`src/rtl/draw_pkg.sv`:
```
`default_nettype none
// ============================================================================
// Module  : draw_pkg
// Brief   : Shared FSM state encoding and default geometry for image blitters.
// Revision: 1.0  initial release
// ============================================================================
package draw_pkg;

  localparam int DEFAULT_H_RES = 160;
  localparam int DEFAULT_V_RES = 120;
  localparam int DEFAULT_COL_W = 3;
  localparam int IMG_WORDS     = DEFAULT_H_RES * DEFAULT_V_RES;

  typedef enum logic [1:0] {
    IDLE  = 2'd0,
    RUN   = 2'd1,
    DRAIN = 2'd2,
    DONE  = 2'd3
  } draw_state_t;

endpackage
`default_nettype wire

```
`src/rtl/raster_scan_counter.sv`:
```
`default_nettype none
// ============================================================================
// Module  : raster_scan_counter
// Brief   : Row-major x/y/address generator; address advances by one per inc.
// Revision: 1.0  initial release
// ============================================================================
module raster_scan_counter
  import draw_pkg::*;
#(
  parameter int H_RES  = DEFAULT_H_RES,
  parameter int V_RES  = DEFAULT_V_RES,
  parameter int X_W    = 8,
  parameter int Y_W    = 7,
  parameter int ADDR_W = 17
) (
  input  logic              clock,
  input  logic              resetn,
  input  logic              clear,
  input  logic              inc,
  input  logic [ADDR_W-1:0] base,
  output logic [X_W-1:0]    x,
  output logic [Y_W-1:0]    y,
  output logic [ADDR_W-1:0] addr,
  output logic              last
);

  logic [X_W-1:0]    r_x;
  logic [Y_W-1:0]    r_y;
  logic [ADDR_W-1:0] r_addr;
  logic              w_x_end;

  assign w_x_end = (r_x == X_W'(H_RES - 1));

  always_ff @(posedge clock or negedge resetn) begin
    if (!resetn) begin
      r_x    <= '0;
      r_y    <= '0;
      r_addr <= '0;
    end else if (clear) begin
      r_x    <= '0;
      r_y    <= '0;
      r_addr <= base;
    end else if (inc) begin
      r_addr <= r_addr + ADDR_W'(1);
      if (w_x_end) begin
        r_x <= '0;
        r_y <= r_y + Y_W'(1);
      end else begin
        r_x <= r_x + X_W'(1);
      end
    end
  end

  assign x    = r_x;
  assign y    = r_y;
  assign addr = r_addr;
  assign last = w_x_end && (r_y == Y_W'(V_RES - 1));

endmodule
`default_nettype wire

```
`src/rtl/draw_image_engine.sv`:
```
`default_nettype none
// ============================================================================
// Module  : draw_image_engine
// Brief   : Full-screen ROM-to-VGA image blitter, one pixel per clock.
//           Optional macro TRANSPARENT_KEY_EN suppresses KEY_COL pixels.
// Revision: 1.0  initial release
// ============================================================================
module draw_image_engine
  import draw_pkg::*;
#(
  parameter int H_RES   = DEFAULT_H_RES,
  parameter int V_RES   = DEFAULT_V_RES,
  parameter int X_W     = 8,
  parameter int Y_W     = 7,
  parameter int COL_W   = DEFAULT_COL_W,
  parameter int NUM_IMG = 3,
  parameter int SEL_W   = 2,
  parameter int ADDR_W  = 17,
  parameter int ROM_LAT = 1
`ifdef TRANSPARENT_KEY_EN
  ,
  parameter int KEY_COL = 0
`endif
) (
  input  logic              clock,
  input  logic              resetn,
  input  logic              start,
  input  logic              abort,
  input  logic [SEL_W-1:0]  img_sel,
  output logic [ADDR_W-1:0] rom_addr,
  input  logic [COL_W-1:0]  rom_data,
  output logic [X_W-1:0]    out_x,
  output logic [Y_W-1:0]    out_y,
  output logic [COL_W-1:0]  out_col,
  output logic              plot,
  output logic              busy,
  output logic              done
);

  localparam int c_img_words = H_RES * V_RES;
  localparam int c_drain_w   = $clog2(ROM_LAT + 2);

  draw_state_t r_state, w_state_nxt;

  logic                          w_accept, w_busy, w_flush, w_last, w_inc;
  logic                          w_drain_end, w_tail_v, w_plot_nxt;
  logic [SEL_W-1:0]              w_sel;
  logic [ADDR_W-1:0]             w_base;
  logic [X_W-1:0]                w_x;
  logic [Y_W-1:0]                w_y;
  logic [c_drain_w-1:0]          r_drain_cnt;
  logic [ROM_LAT-1:0]            r_pv;
  logic [ROM_LAT-1:0][X_W-1:0]   r_px;
  logic [ROM_LAT-1:0][Y_W-1:0]   r_py;
  logic [X_W-1:0]                r_out_x;
  logic [Y_W-1:0]                r_out_y;
  logic [COL_W-1:0]              r_out_col;
  logic                          r_plot;

  // Out-of-range selections fall back to the last stored image.
  assign w_sel    = (int'(img_sel) > NUM_IMG - 1) ? SEL_W'(NUM_IMG - 1) : img_sel;
  assign w_base   = ADDR_W'(w_sel) * ADDR_W'(c_img_words);

  assign w_accept    = (r_state == IDLE) && start;
  assign w_busy      = (r_state == RUN) || (r_state == DRAIN);
  assign w_flush     = w_busy && abort;
  assign w_inc       = (r_state == RUN) && !w_last;
  assign w_drain_end = (r_drain_cnt == c_drain_w'(ROM_LAT));
  assign w_tail_v    = r_pv[ROM_LAT-1];

  raster_scan_counter #(
    .H_RES  (H_RES),
    .V_RES  (V_RES),
    .X_W    (X_W),
    .Y_W    (Y_W),
    .ADDR_W (ADDR_W)
  ) u_scan (
    .clock  (clock),
    .resetn (resetn),
    .clear  (w_accept),
    .inc    (w_inc),
    .base   (w_base),
    .x      (w_x),
    .y      (w_y),
    .addr   (rom_addr),
    .last   (w_last)
  );

  always_ff @(posedge clock or negedge resetn) begin
    if (!resetn) r_state <= IDLE;
    else         r_state <= w_state_nxt;
  end

  always_comb begin
    w_state_nxt = r_state;
    case (r_state)
      IDLE:    if (start) w_state_nxt = RUN;
      RUN:     if (abort) w_state_nxt = IDLE;
               else if (w_last) w_state_nxt = DRAIN;
      DRAIN:   if (abort) w_state_nxt = IDLE;
               else if (w_drain_end) w_state_nxt = DONE;
      DONE:    w_state_nxt = IDLE;
      default: w_state_nxt = IDLE;
    endcase
  end

  always_ff @(posedge clock or negedge resetn) begin
    if (!resetn)                 r_drain_cnt <= '0;
    else if (r_state != DRAIN)   r_drain_cnt <= '0;
    else                         r_drain_cnt <= r_drain_cnt + c_drain_w'(1);
  end

  // Coordinates ride alongside the ROM read so the tail lines up with rom_data.
  always_ff @(posedge clock or negedge resetn) begin
    if (!resetn) begin
      r_pv <= '0;
      r_px <= '0;
      r_py <= '0;
    end else begin
      r_pv[0] <= (r_state == RUN);
      r_px[0] <= w_x;
      r_py[0] <= w_y;
      for (int i = 1; i < ROM_LAT; i++) begin
        r_pv[i] <= r_pv[i-1];
        r_px[i] <= r_px[i-1];
        r_py[i] <= r_py[i-1];
      end
      if (w_flush) r_pv <= '0;
    end
  end

`ifdef TRANSPARENT_KEY_EN
  assign w_plot_nxt = w_tail_v && !w_flush && (rom_data != COL_W'(KEY_COL));
`else
  assign w_plot_nxt = w_tail_v && !w_flush;
`endif

  always_ff @(posedge clock or negedge resetn) begin
    if (!resetn) begin
      r_plot    <= 1'b0;
      r_out_x   <= '0;
      r_out_y   <= '0;
      r_out_col <= '0;
    end else begin
      r_plot <= w_plot_nxt;
      if (w_plot_nxt) begin
        r_out_x   <= r_px[ROM_LAT-1];
        r_out_y   <= r_py[ROM_LAT-1];
        r_out_col <= rom_data;
      end
    end
  end

  assign out_x   = r_out_x;
  assign out_y   = r_out_y;
  assign out_col = r_out_col;
  assign plot    = r_plot;
  assign busy    = w_busy;
  assign done    = (r_state == DONE);

endmodule
`default_nettype wire

```
`config.mk`:
```
export PLATFORM = asap7
export DESIGN_NAME = draw_image_engine
export DESIGN_NICKNAME = d
export VERILOG_FILES = /design/src/rtl/draw_pkg.sv /design/src/rtl/raster_scan_counter.sv /design/src/rtl/draw_image_engine.sv
export SDC_FILE = /design/constraint.sdc
export NUM_CORES = 1
export LEC_CHECK = 0
export ABC_CLOCK_PERIOD_IN_PS = 390
export BUFFER_PORTS_ARGS = -buffer_cell BUFx2_ASAP7_75t_R
export CORE_ASPECT_RATIO = 0.6
export CORE_UTILIZATION = 54
export CORNER = TC
export DETAILED_ROUTE_END_ITERATION = 10
export PLACE_DENSITY = 0.76
export SLEW_MARGIN = 20
export SYNTH_ARGS = -nofsm -noshare
export SYNTH_HDL_FRONTEND = slang
export SYNTH_SLANG_ARGS = --single-unit
```
`constraint.sdc`:
```
# times in ps, capacitances in fF
create_clock -name clock -period 390 [get_ports clock]
set_clock_uncertainty 15 [all_clocks]
set_input_delay 78 -clock clock [delete_from_list [all_inputs] [get_ports clock]]
set_output_delay 78 -clock clock [all_outputs]
set_load 2 [all_outputs]
```
`asap7_excerpts/config.mk`:
```
# From asap7/config.mk (excerpt)
# The design's config.mk overrides what is set with ?=.
export DONT_USE_CELLS          = *x1p*_ASAP7* *xp*_ASAP7*
export DONT_USE_CELLS          += SDF* ICG*
export PLACE_DENSITY ?= 0.60
export MIN_ROUTING_LAYER       ?= M2
export MIN_CLK_ROUTING_LAYER   ?= M4
export MAX_ROUTING_LAYER       ?= M7
```
`asap7_excerpts/tech.lef`:
```
# From asap7/lef/asap7_tech_1x_201209.lef (excerpt)
LAYER M1
  TYPE ROUTING ;
  DIRECTION VERTICAL ;
  PITCH 0.036 ;
  WIDTH 0.018 ;
END M1
LAYER M2
  TYPE ROUTING ;
  DIRECTION HORIZONTAL ;
  WIDTH 0.018 ;
  PITCH 0.045 0.036 ;
END M2
LAYER M3
  TYPE ROUTING ;
  DIRECTION VERTICAL ;
  PITCH 0.036 ;
  WIDTH 0.018 ;
END M3
LAYER M4
  TYPE ROUTING ;
  DIRECTION HORIZONTAL ;
  PITCH 0.048 ;
  WIDTH 0.024 ;
END M4
LAYER M5
  TYPE ROUTING ;
  DIRECTION VERTICAL ;
  PITCH 0.048 ;
  WIDTH 0.024 ;
END M5
LAYER M6
  TYPE ROUTING ;
  DIRECTION HORIZONTAL ;
  PITCH 0.064 ;
  WIDTH 0.032 ;
END M6
LAYER M7
  TYPE ROUTING ;
  DIRECTION VERTICAL ;
  PITCH 0.064 ;
  WIDTH 0.032 ;
  TYPE ROUTING ;
  DIRECTION VERTICAL ;
END M7
# From asap7/lef/asap7sc7p5t_28_R_1x_220121a.lef (excerpt)
SITE asap7sc7p5t
  CLASS CORE ;
  SIZE 0.054 BY 0.270 ;
END asap7sc7p5t
```
`asap7_excerpts/setRC.tcl`:
```
# From asap7/setRC.tcl (excerpt)
# kohm/um and fF/um, for estimates until the routed wires are extracted.
set_layer_rc -layer M2 -resistance 4.62311E-02 -capacitance 1.84542E-01
set_layer_rc -layer M3 -resistance 3.63251E-02 -capacitance 1.53955E-01
set_layer_rc -layer M4 -resistance 2.03083E-02 -capacitance 1.89434E-01
set_layer_rc -layer M5 -resistance 1.93005E-02 -capacitance 1.71593E-01
set_layer_rc -layer M6 -resistance 1.18619E-02 -capacitance 1.76146E-01
set_layer_rc -layer M7 -resistance 1.25311E-02 -capacitance 1.47030E-01
set_wire_rc -signal -resistance 3.23151E-02 -capacitance 1.73323E-01
set_wire_rc -clock -resistance 5.13971E-02 -capacitance 1.44549E-01
```
`asap7_excerpts/cells.lib`:
```
/* An excerpt, not the whole library; the values are those that the flow read. Cells: for some kinds
   of gate, the type with the most instances after synthesis of run 1. Some cells of the worst setup
   path after layout of run 1 are included. Delay tables are given for some arcs of that path. Units
   and nominal conditions, the same in each file, are given once. Other cells, attributes and tables
   are omitted. */
/* asap7/lib/NLDM/asap7sc7p5t_INVBUF_RVT_TT_nldm_220122.lib.gz */
library (asap7sc7p5t_INVBUF_RVT_TT_nldm_211120) {
  delay_model : table_lookup;
  capacitive_load_unit (1,ff);
  leakage_power_unit : "1pW";
  time_unit : "1ps";
  voltage_unit : "1V";
  input_threshold_pct_fall : 50;
  input_threshold_pct_rise : 50;
  nom_temperature : 25;
  nom_voltage : 0.7;
  output_threshold_pct_fall : 50;
  output_threshold_pct_rise : 50;
  slew_lower_threshold_pct_fall : 10;
  slew_lower_threshold_pct_rise : 10;
  slew_upper_threshold_pct_fall : 90;
  slew_upper_threshold_pct_rise : 90;
  operating_conditions (PVT_0P7V_25C) {
    process : 1;
    temperature : 25;
    voltage : 0.7;
  }
  cell (INVx1_ASAP7_75t_R) {
    area : 0.04374;
    leakage_power () {
      value : 51.1588;
    }
    pin (Y) {
      direction : output;
      function : "!A";
      max_capacitance : 46.08;
    }
    pin (A) {
      direction : input;
      capacitance : 0.619928;
    }
  }
}
/* asap7/lib/NLDM/asap7sc7p5t_OA_RVT_TT_nldm_211120.lib.gz */
library (asap7sc7p5t_OA_RVT_TT_nldm_211120) {
  cell (OA21x2_ASAP7_75t_R) {
    area : 0.10206;
    leakage_power () {
      value : 177.822;
    }
    pin (Y) {
      direction : output;
      function : "(A1 * B) + (A2 * B)";
      max_capacitance : 92.16;
    }
    pin (A1) {
      direction : input;
      capacitance : 0.554684;
    }
    pin (A2) {
      direction : input;
      capacitance : 0.584891;
    }
    pin (B) {
      direction : input;
      capacitance : 0.572654;
    }
  }
}
/* asap7/lib/NLDM/asap7sc7p5t_SEQ_RVT_TT_nldm_220123.lib */
library (asap7sc7p5t_SEQ_RVT_TT_nldm_220123) {
  lu_table_template (delay_template_7x7) {
    variable_1 : input_net_transition;
    variable_2 : total_output_net_capacitance;
  }
  cell (DFFASRHQNx1_ASAP7_75t_R) {
    area : 0.37908;
    leakage_power () {
      value : 288.555;
    }
    pin (QN) {
      direction : output;
      function : "IQN";
      max_capacitance : 46.08;
      timing () {
        related_pin : "CLK";
        timing_sense : non_unate;
        timing_type : rising_edge;
        cell_fall (delay_template_7x7) {
          index_1 ("5, 10, 20, 40, 80, 160, 320");
          index_2 ("0.72, 1.44, 2.88, 5.76, 11.52, 23.04, 46.08");
          values ( \
            "52.3163, 58.133, 67.2161, 80.6453, 102.26, 141.037, 216.121", \
            "54.0278, 59.8579, 68.9454, 82.3745, 103.994, 142.767, 217.848", \
            "57.3852, 63.2169, 72.3062, 85.7377, 107.359, 146.133, 221.215", \
            "63.0432, 68.8819, 77.9739, 91.4094, 113.046, 151.79, 226.828", \
            "71.2421, 77.1001, 86.1947, 99.6339, 121.274, 160.028, 235.072", \
            "82.509, 88.3227, 97.4044, 110.844, 132.466, 171.227, 246.26", \
            "97.6352, 103.419, 112.47, 125.896, 147.549, 186.348, 261.403" \
          );
        }
      }
    }
    pin (CLK) {
      direction : input;
      capacitance : 0.462899;
    }
    pin (D) {
      direction : input;
      capacitance : 0.561679;
    }
    pin (RESETN) {
      direction : input;
      capacitance : 0.73979;
    }
    pin (SETN) {
      direction : input;
      capacitance : 1.07945;
    }
    ff (IQN,IQNN) {
      clear : "!SETN";
      clocked_on : "CLK";
      next_state : "!D";
      preset : "!RESETN";
    }
  }
}
/* asap7/lib/NLDM/asap7sc7p5t_SIMPLE_RVT_TT_nldm_211120.lib.gz */
library (asap7sc7p5t_SIMPLE_RVT_TT_nldm_211120) {
  lu_table_template (delay_template_7x7_x1) {
    variable_1 : input_net_transition;
    variable_2 : total_output_net_capacitance;
  }
  cell (NAND2x1_ASAP7_75t_R) {
    area : 0.08748;
    leakage_power () {
      value : 91.2355;
    }
    pin (Y) {
      direction : output;
      function : "(!A) + (!B)";
      max_capacitance : 46.08;
    }
    pin (A) {
      direction : input;
      capacitance : 0.990183;
    }
    pin (B) {
      direction : input;
      capacitance : 0.990331;
    }
  }
  cell (OR5x1_ASAP7_75t_R) {
    area : 0.11664;
    pin (Y) {
      direction : output;
      function : "(A) + (B) + (C) + (D) + (E)";
      max_capacitance : 46.08;
      timing () {
        related_pin : "B";
        timing_sense : positive_unate;
        timing_type : combinational;
        cell_fall (delay_template_7x7_x1) {
          index_1 ("5, 10, 20, 40, 80, 160, 320");
          index_2 ("0.72, 1.44, 2.88, 5.76, 11.52, 23.04, 46.08");
          values ( \
            "40.2912, 44.8073, 52.0783, 63.9474, 84.4972, 122.653, 197.505", \
            "41.3453, 45.8883, 53.1285, 65.0112, 85.5596, 123.711, 198.561", \
            "43.4673, 48.015, 55.2629, 67.1346, 87.6673, 125.863, 200.691", \
            "47.8563, 52.3407, 59.5825, 71.4489, 92.0036, 130.148, 205.004", \
            "55.5851, 60.2643, 67.7799, 79.8665, 100.514, 138.732, 213.563", \
            "67.1004, 71.9537, 79.4567, 91.8224, 112.855, 151.625, 226.544", \
            "84.306, 89.5504, 97.5761, 110.228, 131.456, 170.203, 245.729" \
          );
        }
      }
    }
    pin (A) {
      direction : input;
      capacitance : 0.516661;
    }
    pin (B) {
      direction : input;
      capacitance : 0.469667;
    }
    pin (C) {
      direction : input;
      capacitance : 0.468006;
    }
    pin (D) {
      direction : input;
      capacitance : 0.468636;
    }
    pin (E) {
      direction : input;
      capacitance : 0.505944;
    }
  }
}
```
* Word-level counts from Yosys, hierarchy flattened
Cells that the tools add are included.
** Storage, ports and cells
- Bits in registers :: 71
- Bits of input ports :: 9
- Output and inout port bits :: 38
- Logic and storage cells :: 58
** Operators by class
- Add/subtract/negate cells :: 4
- $mul :: 1
- Order comparisons :: 1
- Eq/ne operators :: 10
- Multiplexer cells :: 17
- Reduce and logical (&&, ||, !) cells :: 13
** Operators by type and width (number)
- two-way mux 17 bit :: 2
- two-way mux 8 bit :: 3
- two-way mux 7 bit :: 3
- adder 17 x 1 -> 17 bit (second input constant) :: 1
- two-way mux 2 bit :: 7
- multiplier 2 x 7 -> 9 bit (second input constant) :: 1
- adder 8 x 1 -> 8 bit (second input constant) :: 1
- equality test 8 bit (second input constant) :: 1
- one-hot mux 2 bit (4 select lines) :: 1
- adder 7 x 1 -> 7 bit (second input constant) :: 1
- equality test 7 bit (second input constant) :: 1
- inequality test 3 bit (second input constant) :: 2
- logical AND 1 bit :: 5
- equality test 2 x 1 -> 1 bit (second input constant) :: 2
- equality test 2 bit (second input constant) :: 2
- inequality test 2 bit (second input constant) :: 2
- nonzero test 2 bit :: 2
- AND reduction 3 bit :: 1
- adder 2 x 1 -> 2 bit (second input constant) :: 1
- > comparator 2 bit (second input constant) :: 1
- logical NOT 1 bit :: 2
- logical NOT 2 bit :: 1
- AND reduction 2 bit :: 1
- logical OR 1 bit :: 1
- two-way mux 1 bit :: 1

* Logic depth before layout (Yosys ltp)
Gate-level depths: netlist of run 1.
- Word-level depth :: 6
- Mapped depth :: 7
- Mapped depth without buffers :: 5

* Hierarchy
From an unflattened synthesis of run 1, not the netlist that was laid out.
** Unflattened totals
- Cell total of the unflattened synthesis :: 344
- Area total of the unflattened synthesis :: 52.240 um2
** By module, submodules not included
- raster_scan_counter :: times used 1, cells an instance 215, area each 29.029 um2, seq. area each 12.131 um2
- draw_image_engine :: times used 1, cells an instance 129, area each 23.211 um2, seq. area each 14.784 um2

* Worst setup path after synthesis of run 1
OpenSTA, ideal clock, no wires.
- Path kind :: register -> register
- Start point :: reg u_scan.r_x[0], in the netlist u_scan.x[0]
- End point :: reg u_scan.r_addr[14], in the netlist u_scan.addr[14]
- Library setup time :: 28.6 ps
- Data arrival time :: 298.1 ps
- Setup slack :: 48.4 ps
- Cell stages (with the launch flop) :: 8
- Path through :: DFFASRHQNx1 OR5x1 OR4x1 BUFx6f OA21x2 BUFx3 AO21x1 AOI22x1
** On the way
- Longest elaborated chain between the ends :: 5
** Ends and longest elaborated chain
- from (decl) :: RTL line raster_scan_counter.sv:27 : logic [X_W-1:0] r_x;
- from (signal assigned) :: RTL line raster_scan_counter.sv:49 : r_x <= r_x + X_W'(1);
- equality test 8 bit :: RTL line raster_scan_counter.sv:32 : assign w_x_end = (r_x == X_W'(H_RES - 1));
- logical AND 1 bit :: RTL line raster_scan_counter.sv:57 : assign last = w_x_end && (r_y == Y_W'(V_RES - 1));
- logical NOT 1 bit :: RTL line draw_image_engine.sv:67 : assign w_inc = (r_state == RUN) && !w_last;
- logical AND 1 bit :: RTL line draw_image_engine.sv:67
- nonzero test 2 bit (no line)
- to (signal assigned) :: RTL line raster_scan_counter.sv:42 : r_addr <= base;
- to (signal assigned) :: RTL line raster_scan_counter.sv:44 : r_addr <= r_addr + ADDR_W'(1);
- to (decl) :: RTL line raster_scan_counter.sv:29 : logic [ADDR_W-1:0] r_addr;
Every way passes these cells.
A chain may end at the register's enable or synchronous reset.

* Worst setup path in the final report of run 1
- Start point :: reg u_scan.r_x[1], in the netlist u_scan.x[1]
- End point :: reg u_scan.r_x[7], in the netlist u_scan.x[7]
** On the way
- Longest elaborated chain between the ends :: 5
** Ends and longest elaborated chain
- parallel branches: the longest is 5 deep, another holds adder 8 x 1 -> 8 bit
Several ways; the timed one is not identified. The select of a mux whose other input is x is not followed.

* The excerpt's cells in the synthesized netlist of run 1
** Cells by type
- DFFASRHQNx1 :: number 71, area of all instances 26.915 um2
- INVx1 :: number 58, area of all instances 2.537 um2
- OA21x2 :: number 25, area of all instances 2.552 um2
- NAND2x1 :: number 19, area of all instances 1.662 um2
- OR5x1 :: number 4, area of all instances 0.467 um2
- types not in the excerpt (24) :: number 145, area of all instances 14.988 um2
- all cells :: number 322, area of all instances 49.120 um2

* Worst setup path after layout of run 1, arc by arc
Loads are pin plus wire capacitance. Wire resistance can move a delay away from a plain table lookup.
** Start of the path
- Path kind :: register -> register
- Launch clock arrival :: 63.1 ps
** Arc by arc
- DFFASRHQNx1 :: arc CLK to QN, transitions rise to fall, input wire delay 0.0 ps, slew at the input 23.8 ps, fanout 5, output load 3.92 fF, arc delay 78.0 ps
- OR5x1 :: arc B to Y, transitions fall to fall, input wire delay 0.5 ps, slew at the input 46.6 ps, fanout 2, output load 1.28 fF, arc delay 52.6 ps
- OR4x1 :: arc D to Y, transitions fall to fall, input wire delay 0.1 ps, slew at the input 20.6 ps, fanout 9, output load 7.41 fF, arc delay 66.3 ps
- OA21x2 :: arc A1 to Y, transitions fall to fall, input wire delay 1.4 ps, slew at the input 61.8 ps, fanout 23, output load 18.46 fF, arc delay 65.7 ps
- OA33x2 :: arc A2 to Y, transitions fall to fall, input wire delay 1.4 ps, slew at the input 73.2 ps, fanout 1, output load 0.68 fF, arc delay 54.1 ps
- INVx1 :: arc A to Y, transitions fall to rise, input wire delay 0.0 ps, slew at the input 15.9 ps, fanout 1, output load 0.64 fF, arc delay 10.0 ps
** End of the path
- Data arrival time :: 393.3 ps
- Required time :: 420.6 ps
- Setup slack :: 27.4 ps

==> results_tabular.tex, run 1 <==
\begin{tabular}{lr}
\hline
Metric & Value \\
\hline
\multicolumn{2}{l}{\textbf{Run status}} \\
\quad Result of the run & complete, no violations \\
\multicolumn{2}{l}{\textbf{Clocking}} \\
\quad Number of setup buffers added after CTS & 0 \\
\quad Buffer levels on the longest clock path & 2 \\
\quad H-tree depth reported by CTS & 3 \\
\quad CTS Root Buffer Type & BUFx4\_ASAP7\_75t\_R \\
\quad Number of clock buffers inserted by TritonCTS & 9 \\
\quad CTS sink count & 71 \\
\quad Source-to-sink clock delay at the later pin of the worst-skew pair & 63 ps \\
\quad Clock-pin slew on the worst setup and hold paths & 24 ps \\
\quad TritonCTS clock tree & done \\
\quad Resized cells post-CTS & 0 \\
\quad Hold buffer count at cts & 0 \\
\multicolumn{2}{l}{\textbf{Place}} \\
\quad Area post-placement & 56.75 µm² \\
\quad Worst setup slack after placement & 33.84 ps \\
\quad Final weighted congestion of routability-driven global placement & 0.5648 \\
\quad Number of buffers inserted by port buffering & 46 \\
\quad Post-DP HPWL & 578.1 µm \\
\multicolumn{2}{l}{\textbf{Worst setup path}} \\
\quad Critical path launch point type & flop \\
\quad Worst reg-to-reg setup slack & 27 ps \\
\quad Classification of the worst setup path & flop to flop \\
\quad Worst R2R Start & u\_scan.x[1]\$\_DFFE\_PN0P\_ \\
\quad Reg-to-Reg End & u\_scan.x[7]\$\_DFFE\_PN0P\_ \\
\quad Worst EP arrival & 393 ps \\
\quad Worst setup path start & u\_scan.x[1]\$\_DFFE\_PN0P\_ \\
\quad Register-to-Register Path Depth & 5 \\
\quad Worst endpoint required time & 421 ps \\
\quad Capturing element type of the critical path & flop \\
\quad Worst-path maximum fanout & 23 \\
\quad Worst setup path end & u\_scan.x[7]\$\_DFFE\_PN0P\_ \\
\multicolumn{2}{l}{\textbf{Logic synthesis}} \\
\quad Post-Synthesis Cells & 322 \\
\quad Synth Area per Inst & 0.1525 µm² \\
\quad Number of warnings reported in the yosys synthesis log & 1 \\
\quad Cell type with the largest total area after synthesis & DFFASRHQNx1\_ASAP7\_75t\_R \\
\quad Post-synthesis cell type count & 29 \\
\quad Part of the Yosys area used for sequential elements & 0.5479 \\
\quad Ranking of synthesized cells by area & DFFASRHQNx1\_ASAP7\_75t\_R, OA21x2\_ASAP7\_75t\_R, INVx1\_ASAP7\_75t\_R, NAND2x1\_ASAP7\_75t\_R, OR3x1\_ASAP7\_75t\_R \\
\quad Synthesized cell area & 49.12 µm² \\
\quad Fraction of synthesized cell area taken by the top area cell type & 0.5479 \\
\quad Post-synthesis sequential element count & 71 \\
\multicolumn{2}{l}{\textbf{Layout}} \\
\quad Final Core Density & 0.6541 \\
\quad Layout Area Growth over Synthesis & 19.00\% \\
\quad Post-route cell area & 58.45 µm² \\
\quad Filler cell count & 485 \\
\quad Net count reported at finish & 452 \\
\quad Antenna diode count & 0 \\
\quad Layout cell share with drive strength beyond 1 & 0.3013 \\
\quad Highest-count cells in the layout ignoring fill and taps & DFFASRHQNx1\_ASAP7\_75t\_R, TIEHIx1\_ASAP7\_75t\_R, INVx1\_ASAP7\_75t\_R \\
\multicolumn{2}{l}{\textbf{Floorplan}} \\
\quad Site Rows & 27 \\
\quad Top-level I/O count & 47 \\
\quad Die H & 9.387 µm \\
\quad Die X & 14.31 µm \\
\quad Initial Utilization & 0.5497 \\
\quad Standard cell core area & 89.36 µm² \\
\quad DIE AREA & 134.3 µm² \\
\multicolumn{2}{l}{\textbf{STA}} \\
\quad Fin worst setup slack & 27.37 ps \\
\quad Relative slew margins & 0.4475 \\
\quad Number of pins exceeding their max-slew limit in the final report & 0 \\
\quad Final TNS setup & 0 ps \\
\quad Final hold violation count & 0 \\
\quad Tightest Pin Transition & 176.8 ps \\
\quad Final period demand of the worst path & 362.6 ps \\
\quad Final critical-path share of the clock period & 0.9298 \\
\quad Total of endpoints with negative setup slack in the final report & 0 \\
\quad Unrepaired setup endpoints after global routing & false \\
\quad Highest attainable clock frequency & 2758 MHz \\
\multicolumn{2}{l}{\textbf{Drt}} \\
\quad Highest Signal Layer & M5 \\
\quad Number of violations reported at the end of detailed-routing iteration 0 & 72 \\
\quad M4 wire length & 106 µm \\
\quad Number of routed nets with antenna violations & 0 \\
\quad Number of remaining DRC errors & 0 \\
\quad Routed length on M3 & 372 µm \\
\quad Number of search-and-repair iterations in the first detailed-routing pass & 4 \\
\quad Sum of routed wire length over all layers & 817 µm \\
\quad Average wire per cell in the routed design & 1.627 µm \\
\quad M2 routed wirelength after detailed routing & 313 µm \\
\quad Vias after detailed routing & 3266 \\
\quad Number of vias per cell after detailed routing & 6.506 \\
\multicolumn{2}{l}{\textbf{Power}} \\
\quad Power per unit of standard cell area & 12990 nW/µm² \\
\quad Worst-case vdd ir drop & 3.011 mV \\
\quad Total design power & 759.2 µW \\
\quad Leakage power figure & 38.62 nW \\
\multicolumn{2}{l}{\textbf{Global route}} \\
\quad Total GRT Usage & 0.07810 \\
\quad Largest net degree at the start of global routing & 72 \\
\quad Overflow left after global routing & 0 \\
\quad First-pass GRT wire length & 1342 µm \\
\quad Via count of the first global-routing pass & 2943 \\
\multicolumn{2}{l}{\textbf{Run}} \\
\quad Max Cap Viol & 0 \\
\multicolumn{2}{l}{\textbf{Hold path}} \\
\quad Class of the most critical hold timing path & input port to asynchronous set/reset pin \\
\hline
\end{tabular}
[sequential cells by signal, summed over array words and instances (netlist names), 3 cells and up]
signal and count:
out_x 8, out_y 7, u_scan.x 8, r_py 7
u_scan.addr 17, out_col 3, r_px 8, u_scan.y 7
[where the power goes]
part | internal [mW] | total (mW) | switching, mW
sequential | 0.246 | 0.283 | 0.0371
combinational | 0.151 | 0.331 | 0.180
clock | 0.0679 | 0.146 | 0.0776
total | 0.464 | 0.759 | 0.295
[kinds of logic after synthesis]
group           count (synthesis)  share of synthesized area
simple gates                   97                     0.1805
xor+xnor                       12                    0.03918
other cells                     1                  0.0008905
buf+inv                        72                    0.07569
compound gates                 69                     0.1558
flops                          71                     0.5479
[cells in the mapped netlist]
library cell / instances
OR3x1_ASAP7_75t_R: 19
OA211x2_ASAP7_75t_R: 6
AOI22x1_ASAP7_75t_R: 3
OA33x2_ASAP7_75t_R: 1
NAND2x1_ASAP7_75t_R: 19
OAI21x1_ASAP7_75t_R: 6
AND2x2_ASAP7_75t_R: 15
AO21x1_ASAP7_75t_R: 14
AND5x1_ASAP7_75t_R: 4
AND4x1_ASAP7_75t_R: 2
OA21x2_ASAP7_75t_R: 25
BUFx3_ASAP7_75t_R: 1
DFFASRHQNx1_ASAP7_75t_R: 71
AOI211x1_ASAP7_75t_R: 2
TIEHIx1_ASAP7_75t_R: 1
AO22x1_ASAP7_75t_R: 2
AO32x1_ASAP7_75t_R: 5
NOR2x1_ASAP7_75t_R: 14
BUFx2_ASAP7_75t_R: 11
INVx1_ASAP7_75t_R: 58
OR2x2_ASAP7_75t_R: 5
OR5x1_ASAP7_75t_R: 4
XOR2x2_ASAP7_75t_R: 2
AO31x2_ASAP7_75t_R: 1
AND3x1_ASAP7_75t_R: 7
OR4x1_ASAP7_75t_R: 8
AOI21x1_ASAP7_75t_R: 4
BUFx6f_ASAP7_75t_R: 2
XNOR2x2_ASAP7_75t_R: 10
[layout make-up]
cell class              count  area, µm²  area share
flip-flops and latches     71      26.91      0.4605
multi-input cells         178      18.44      0.3155
repair buffers             54      4.170     0.07134
tie cells                  71      3.106     0.05313
inverters                  58      2.537     0.04340
well taps                  54      1.575     0.02694
clock buffers              12      1.371     0.02345
clock inverters             4     0.3353    0.005737
[worst max-delay path, stage by stage, from the launching register on]
cell and delay [ps]:
DFFASRHQNx1_ASAP7_75t_R 78, OR5x1_ASAP7_75t_R 53, OR4x1_ASAP7_75t_R 66, OA21x2_ASAP7_75t_R 66, OA33x2_ASAP7_75t_R 54, INVx1_ASAP7_75t_R 10
[through the flow]
stage                     hold slack (ps)  std cells
after floorplan                     40.38        392
after global placement              44.06        486
after detailed placement            44.37        486
after CTS                           10.43        502
after global routing                8.288        502
final                               7.040        502
[worst min path at each step]
stage                                  from                     end  slack, ps  depth (start not counted)
floorplan           u_scan.y[6]$_DFFE_PN0P_       r_py[6]$_DFF_PN0_         40                          1
finish                               resetn    out_y[0]$_DFFE_PN0P_          7                          2
global route                          abort  r_state[1]$_DFFE_PN0P_          8                          2
detailed placement  u_scan.x[4]$_DFFE_PN0P_       r_px[4]$_DFF_PN0_         44                          1
global placement    u_scan.x[4]$_DFFE_PN0P_       r_px[4]$_DFF_PN0_         44                          1
CTS                                   abort  r_state[1]$_DFFE_PN0P_         10                          2
[metal layers]
layer  up-vias  track usage
M7           -            0
M6           0            0
M5           0      0.02516
M4          30      0.03803
M3         205       0.1409
M2        1798       0.1821
M1        1233            -
(Power assumes the default switching activity.)
==> run 2, diff against run 1 <==
- ABC_CLOCK_PERIOD_IN_PS: 390 -> 445
- TNS_END_PERCENT: default -> 100
- clock period: 390 -> 445 ps (I/O delays scaled with it)
==> results_tabular.tex, run 2 (synthesis results as in run 1) <==
\begin{tabular}{lr}
\hline
Metric & Value \\
\hline
\multicolumn{2}{l}{\textbf{Run status}} \\
\quad Result of the run & complete, no violations \\
\multicolumn{2}{l}{\textbf{Clocking}} \\
\quad H-tree depth reported by CTS & 3 \\
\quad Hold buffer count at cts & 0 \\
\quad Number of clock buffers inserted by TritonCTS & 9 \\
\quad Source-to-sink clock delay at the later pin of the worst-skew pair & 63 ps \\
\quad Buffer levels on the longest clock path & 2 \\
\quad TritonCTS clock tree & done \\
\quad Number of setup buffers added after CTS & 0 \\
\quad Clock-pin slew on the worst setup and hold paths & 23 ps \\
\quad CTS sink count & 71 \\
\quad Resized cells post-CTS & 0 \\
\quad CTS Root Buffer Type & BUFx4\_ASAP7\_75t\_R \\
\multicolumn{2}{l}{\textbf{Floorplan}} \\
\quad DIE AREA & 134.3 µm² \\
\quad Die X & 14.31 µm \\
\quad Site Rows & 27 \\
\quad Top-level I/O count & 47 \\
\quad Die H & 9.387 µm \\
\quad Initial Utilization & 0.5497 \\
\quad Standard cell core area & 89.36 µm² \\
\multicolumn{2}{l}{\textbf{Worst setup path}} \\
\quad Critical path launch point type & flop \\
\quad Classification of the worst setup path & flop to flop \\
\quad Capturing element type of the critical path & flop \\
\quad Worst-path maximum fanout & 23 \\
\quad Worst EP arrival & 414 ps \\
\quad Worst endpoint required time & 475 ps \\
\multicolumn{2}{l}{\textbf{Power}} \\
\quad Leakage power figure & 38.19 nW \\
\quad Worst-case vdd ir drop & 3.186 mV \\
\quad Power per unit of standard cell area & 11490 nW/µm² \\
\multicolumn{2}{l}{\textbf{Layout}} \\
\quad Filler cell count & 498 \\
\quad Net count reported at finish & 448 \\
\quad Layout cell share with drive strength beyond 1 & 0.2935 \\
\quad Area of all sequential standard cells & 26.91 µm² \\
\quad Highest-count cells in the layout ignoring fill and taps & DFFASRHQNx1\_ASAP7\_75t\_R, TIEHIx1\_ASAP7\_75t\_R, INVx1\_ASAP7\_75t\_R \\
\quad Area of combinational cells with multiple inputs & 18.44 µm² \\
\quad Largest register FFs & 17 \\
\quad Antenna diode count & 0 \\
\quad Final instance count without filler cells & 497 \\
\quad Layout Area Growth over Synthesis & 18.37\% \\
\multicolumn{2}{l}{\textbf{Drt}} \\
\quad Number of routed nets with antenna violations & 0 \\
\quad Vias after detailed routing & 3301 \\
\quad Number of violations reported at the end of detailed-routing iteration 0 & 109 \\
\quad Number of search-and-repair iterations in the first detailed-routing pass & 2 \\
\quad Number of vias per cell after detailed routing & 6.642 \\
\quad Sum of routed wire length over all layers & 829 µm \\
\quad Number of remaining DRC errors & 0 \\
\quad Average wire per cell in the routed design & 1.668 µm \\
\multicolumn{2}{l}{\textbf{STA}} \\
\quad Final critical-path share of the clock period & 0.8619 \\
\quad Final TNS setup & 0 ps \\
\quad Highest attainable clock frequency & 2607 MHz \\
\quad Relative slew margins & 0.5057 \\
\quad Tightest Pin Transition & 158.2 ps \\
\quad Worst hold slack & 23.14 ps \\
\quad Final period demand of the worst path & 383.5 ps \\
\quad Final hold violation count & 0 \\
\quad Total of endpoints with negative setup slack in the final report & 0 \\
\quad Unrepaired setup endpoints after global routing & false \\
\quad Number of pins exceeding their max-slew limit in the final report & 0 \\
\multicolumn{2}{l}{\textbf{Global route}} \\
\quad M4 capacity usage during global routing & 0.03948 \\
\quad Total GRT Usage & 0.07923 \\
\quad Overflow left after global routing & 0 \\
\quad Most Crowded Layer GR & M2 \\
\quad Via count of the first global-routing pass & 3023 \\
\quad First-pass GRT wire length & 1372 µm \\
\quad M2 Track Usage GR & 0.1829 \\
\quad M3 track demand over resource in global routing & 0.1449 \\
\quad Largest net degree at the start of global routing & 38 \\
\multicolumn{2}{l}{\textbf{Run}} \\
\quad Max Cap Viol & 0 \\
\multicolumn{2}{l}{\textbf{Place}} \\
\quad Number of buffers inserted by port buffering & 46 \\
\quad Final weighted congestion of routability-driven global placement & 0.5504 \\
\quad Cell total after placement & 482 \\
\quad Post-DP HPWL & 577.5 µm \\
\multicolumn{2}{l}{\textbf{Hold path}} \\
\quad Class of the most critical hold timing path & input port to flop \\
\hline
\end{tabular}
-- run 2: cell types whose count changed in the layout (fill, tap and decap cells not counted) --
cell,previous run,this run
INVx3_ASAP7_75t_R,2,1
BUFx3_ASAP7_75t_R,6,3
BUFx8_ASAP7_75t_R,1,0
BUFx2_ASAP7_75t_R,47,46
INVx4_ASAP7_75t_R,1,0
BUFx6f_ASAP7_75t_R,2,1
BUFx10_ASAP7_75t_R,1,3
INVx5_ASAP7_75t_R,1,2
-- run 2: path summary, 6_finish.rpt --
path                                    startpoint                           to  slack [ps]  cells past startpoint
min in group asynchronous                   resetn         out_y[1]$_DFFE_PN0P_          34                      1
max in group asynchronous                   resetn  u_scan.addr[15]$_DFFE_PN0P_         282                      2
min                                          abort       r_state[1]$_DFFE_PN0P_          23                      2
max reg2reg                u_scan.x[0]$_DFFE_PN0P_      u_scan.x[7]$_DFFE_PN0P_          61                      5
max                        u_scan.x[0]$_DFFE_PN0P_      u_scan.x[7]$_DFFE_PN0P_          61                      5
min reg2reg                u_scan.y[6]$_DFFE_PN0P_            r_py[6]$_DFF_PN0_          42                      1
-- run 2: per-layer routing --
| metal | vias up | part of all wire | wire, µm |
|---|---|---|---|
| M1 | 1224 | - | - |
| M6 | 0 | 0 | 0 |
| M5 | 0 | 0.028 | 23 |
| M3 | 213 | 0.45 | 377 |
| M7 | - | 0 | 0 |
| M2 | 1833 | 0.40 | 331 |
| M4 | 31 | 0.12 | 97 |
-- run 2: layout make-up --
class | instances | share of cell area
flip-flops and latches | 71 | 0.4629
tie cells | 71 | 0.05341
inverters | 58 | 0.04363
repair buffers | 50 | 0.06469
clock buffers | 12 | 0.02633
multi-input cells | 178 | 0.3172
well taps | 54 | 0.02708
clock inverters | 3 | 0.004764
-- run 2: per-stage QoR --
| stage | utilization | setup WS (ps) | total power [mW] | area, µm² |
|---|---|---|---|---|
| after CTS | 0.6507 | 65.75 | 0.6716 | 58.15 |
| after global routing | 0.6507 | 54.08 | 0.6928 | 58.15 |
| final | 0.6507 | 61.48 | 0.6679 | 58.15 |
| after floorplan | - | 103.4 | 0.4729 | 52.18 |
| after global placement | 0.6304 | 76.95 | 0.5330 | 56.34 |
| after detailed placement | 0.6304 | 71.79 | 0.5370 | 56.34 |
-- run 2: power breakdown --
group / leakage [nW] / internal (mW) / switching (mW) / total [mW]
logic: 24.8 / 0.126 / 0.154 / 0.280
registers: 11.0 / 0.215 / 0.0359 / 0.251
clock network: 2.33 / 0.0681 / 0.0683 / 0.136
total: 38.2 / 0.410 / 0.258 / 0.668
-- run 2: worst max-delay path, stage by stage (launching register included) --
cell	delay, ps
DFFASRHQNx1_ASAP7_75t_R	83
OR5x1_ASAP7_75t_R	65
OR4x1_ASAP7_75t_R	69
OA21x2_ASAP7_75t_R	66
OA33x2_ASAP7_75t_R	55
INVx1_ASAP7_75t_R	10
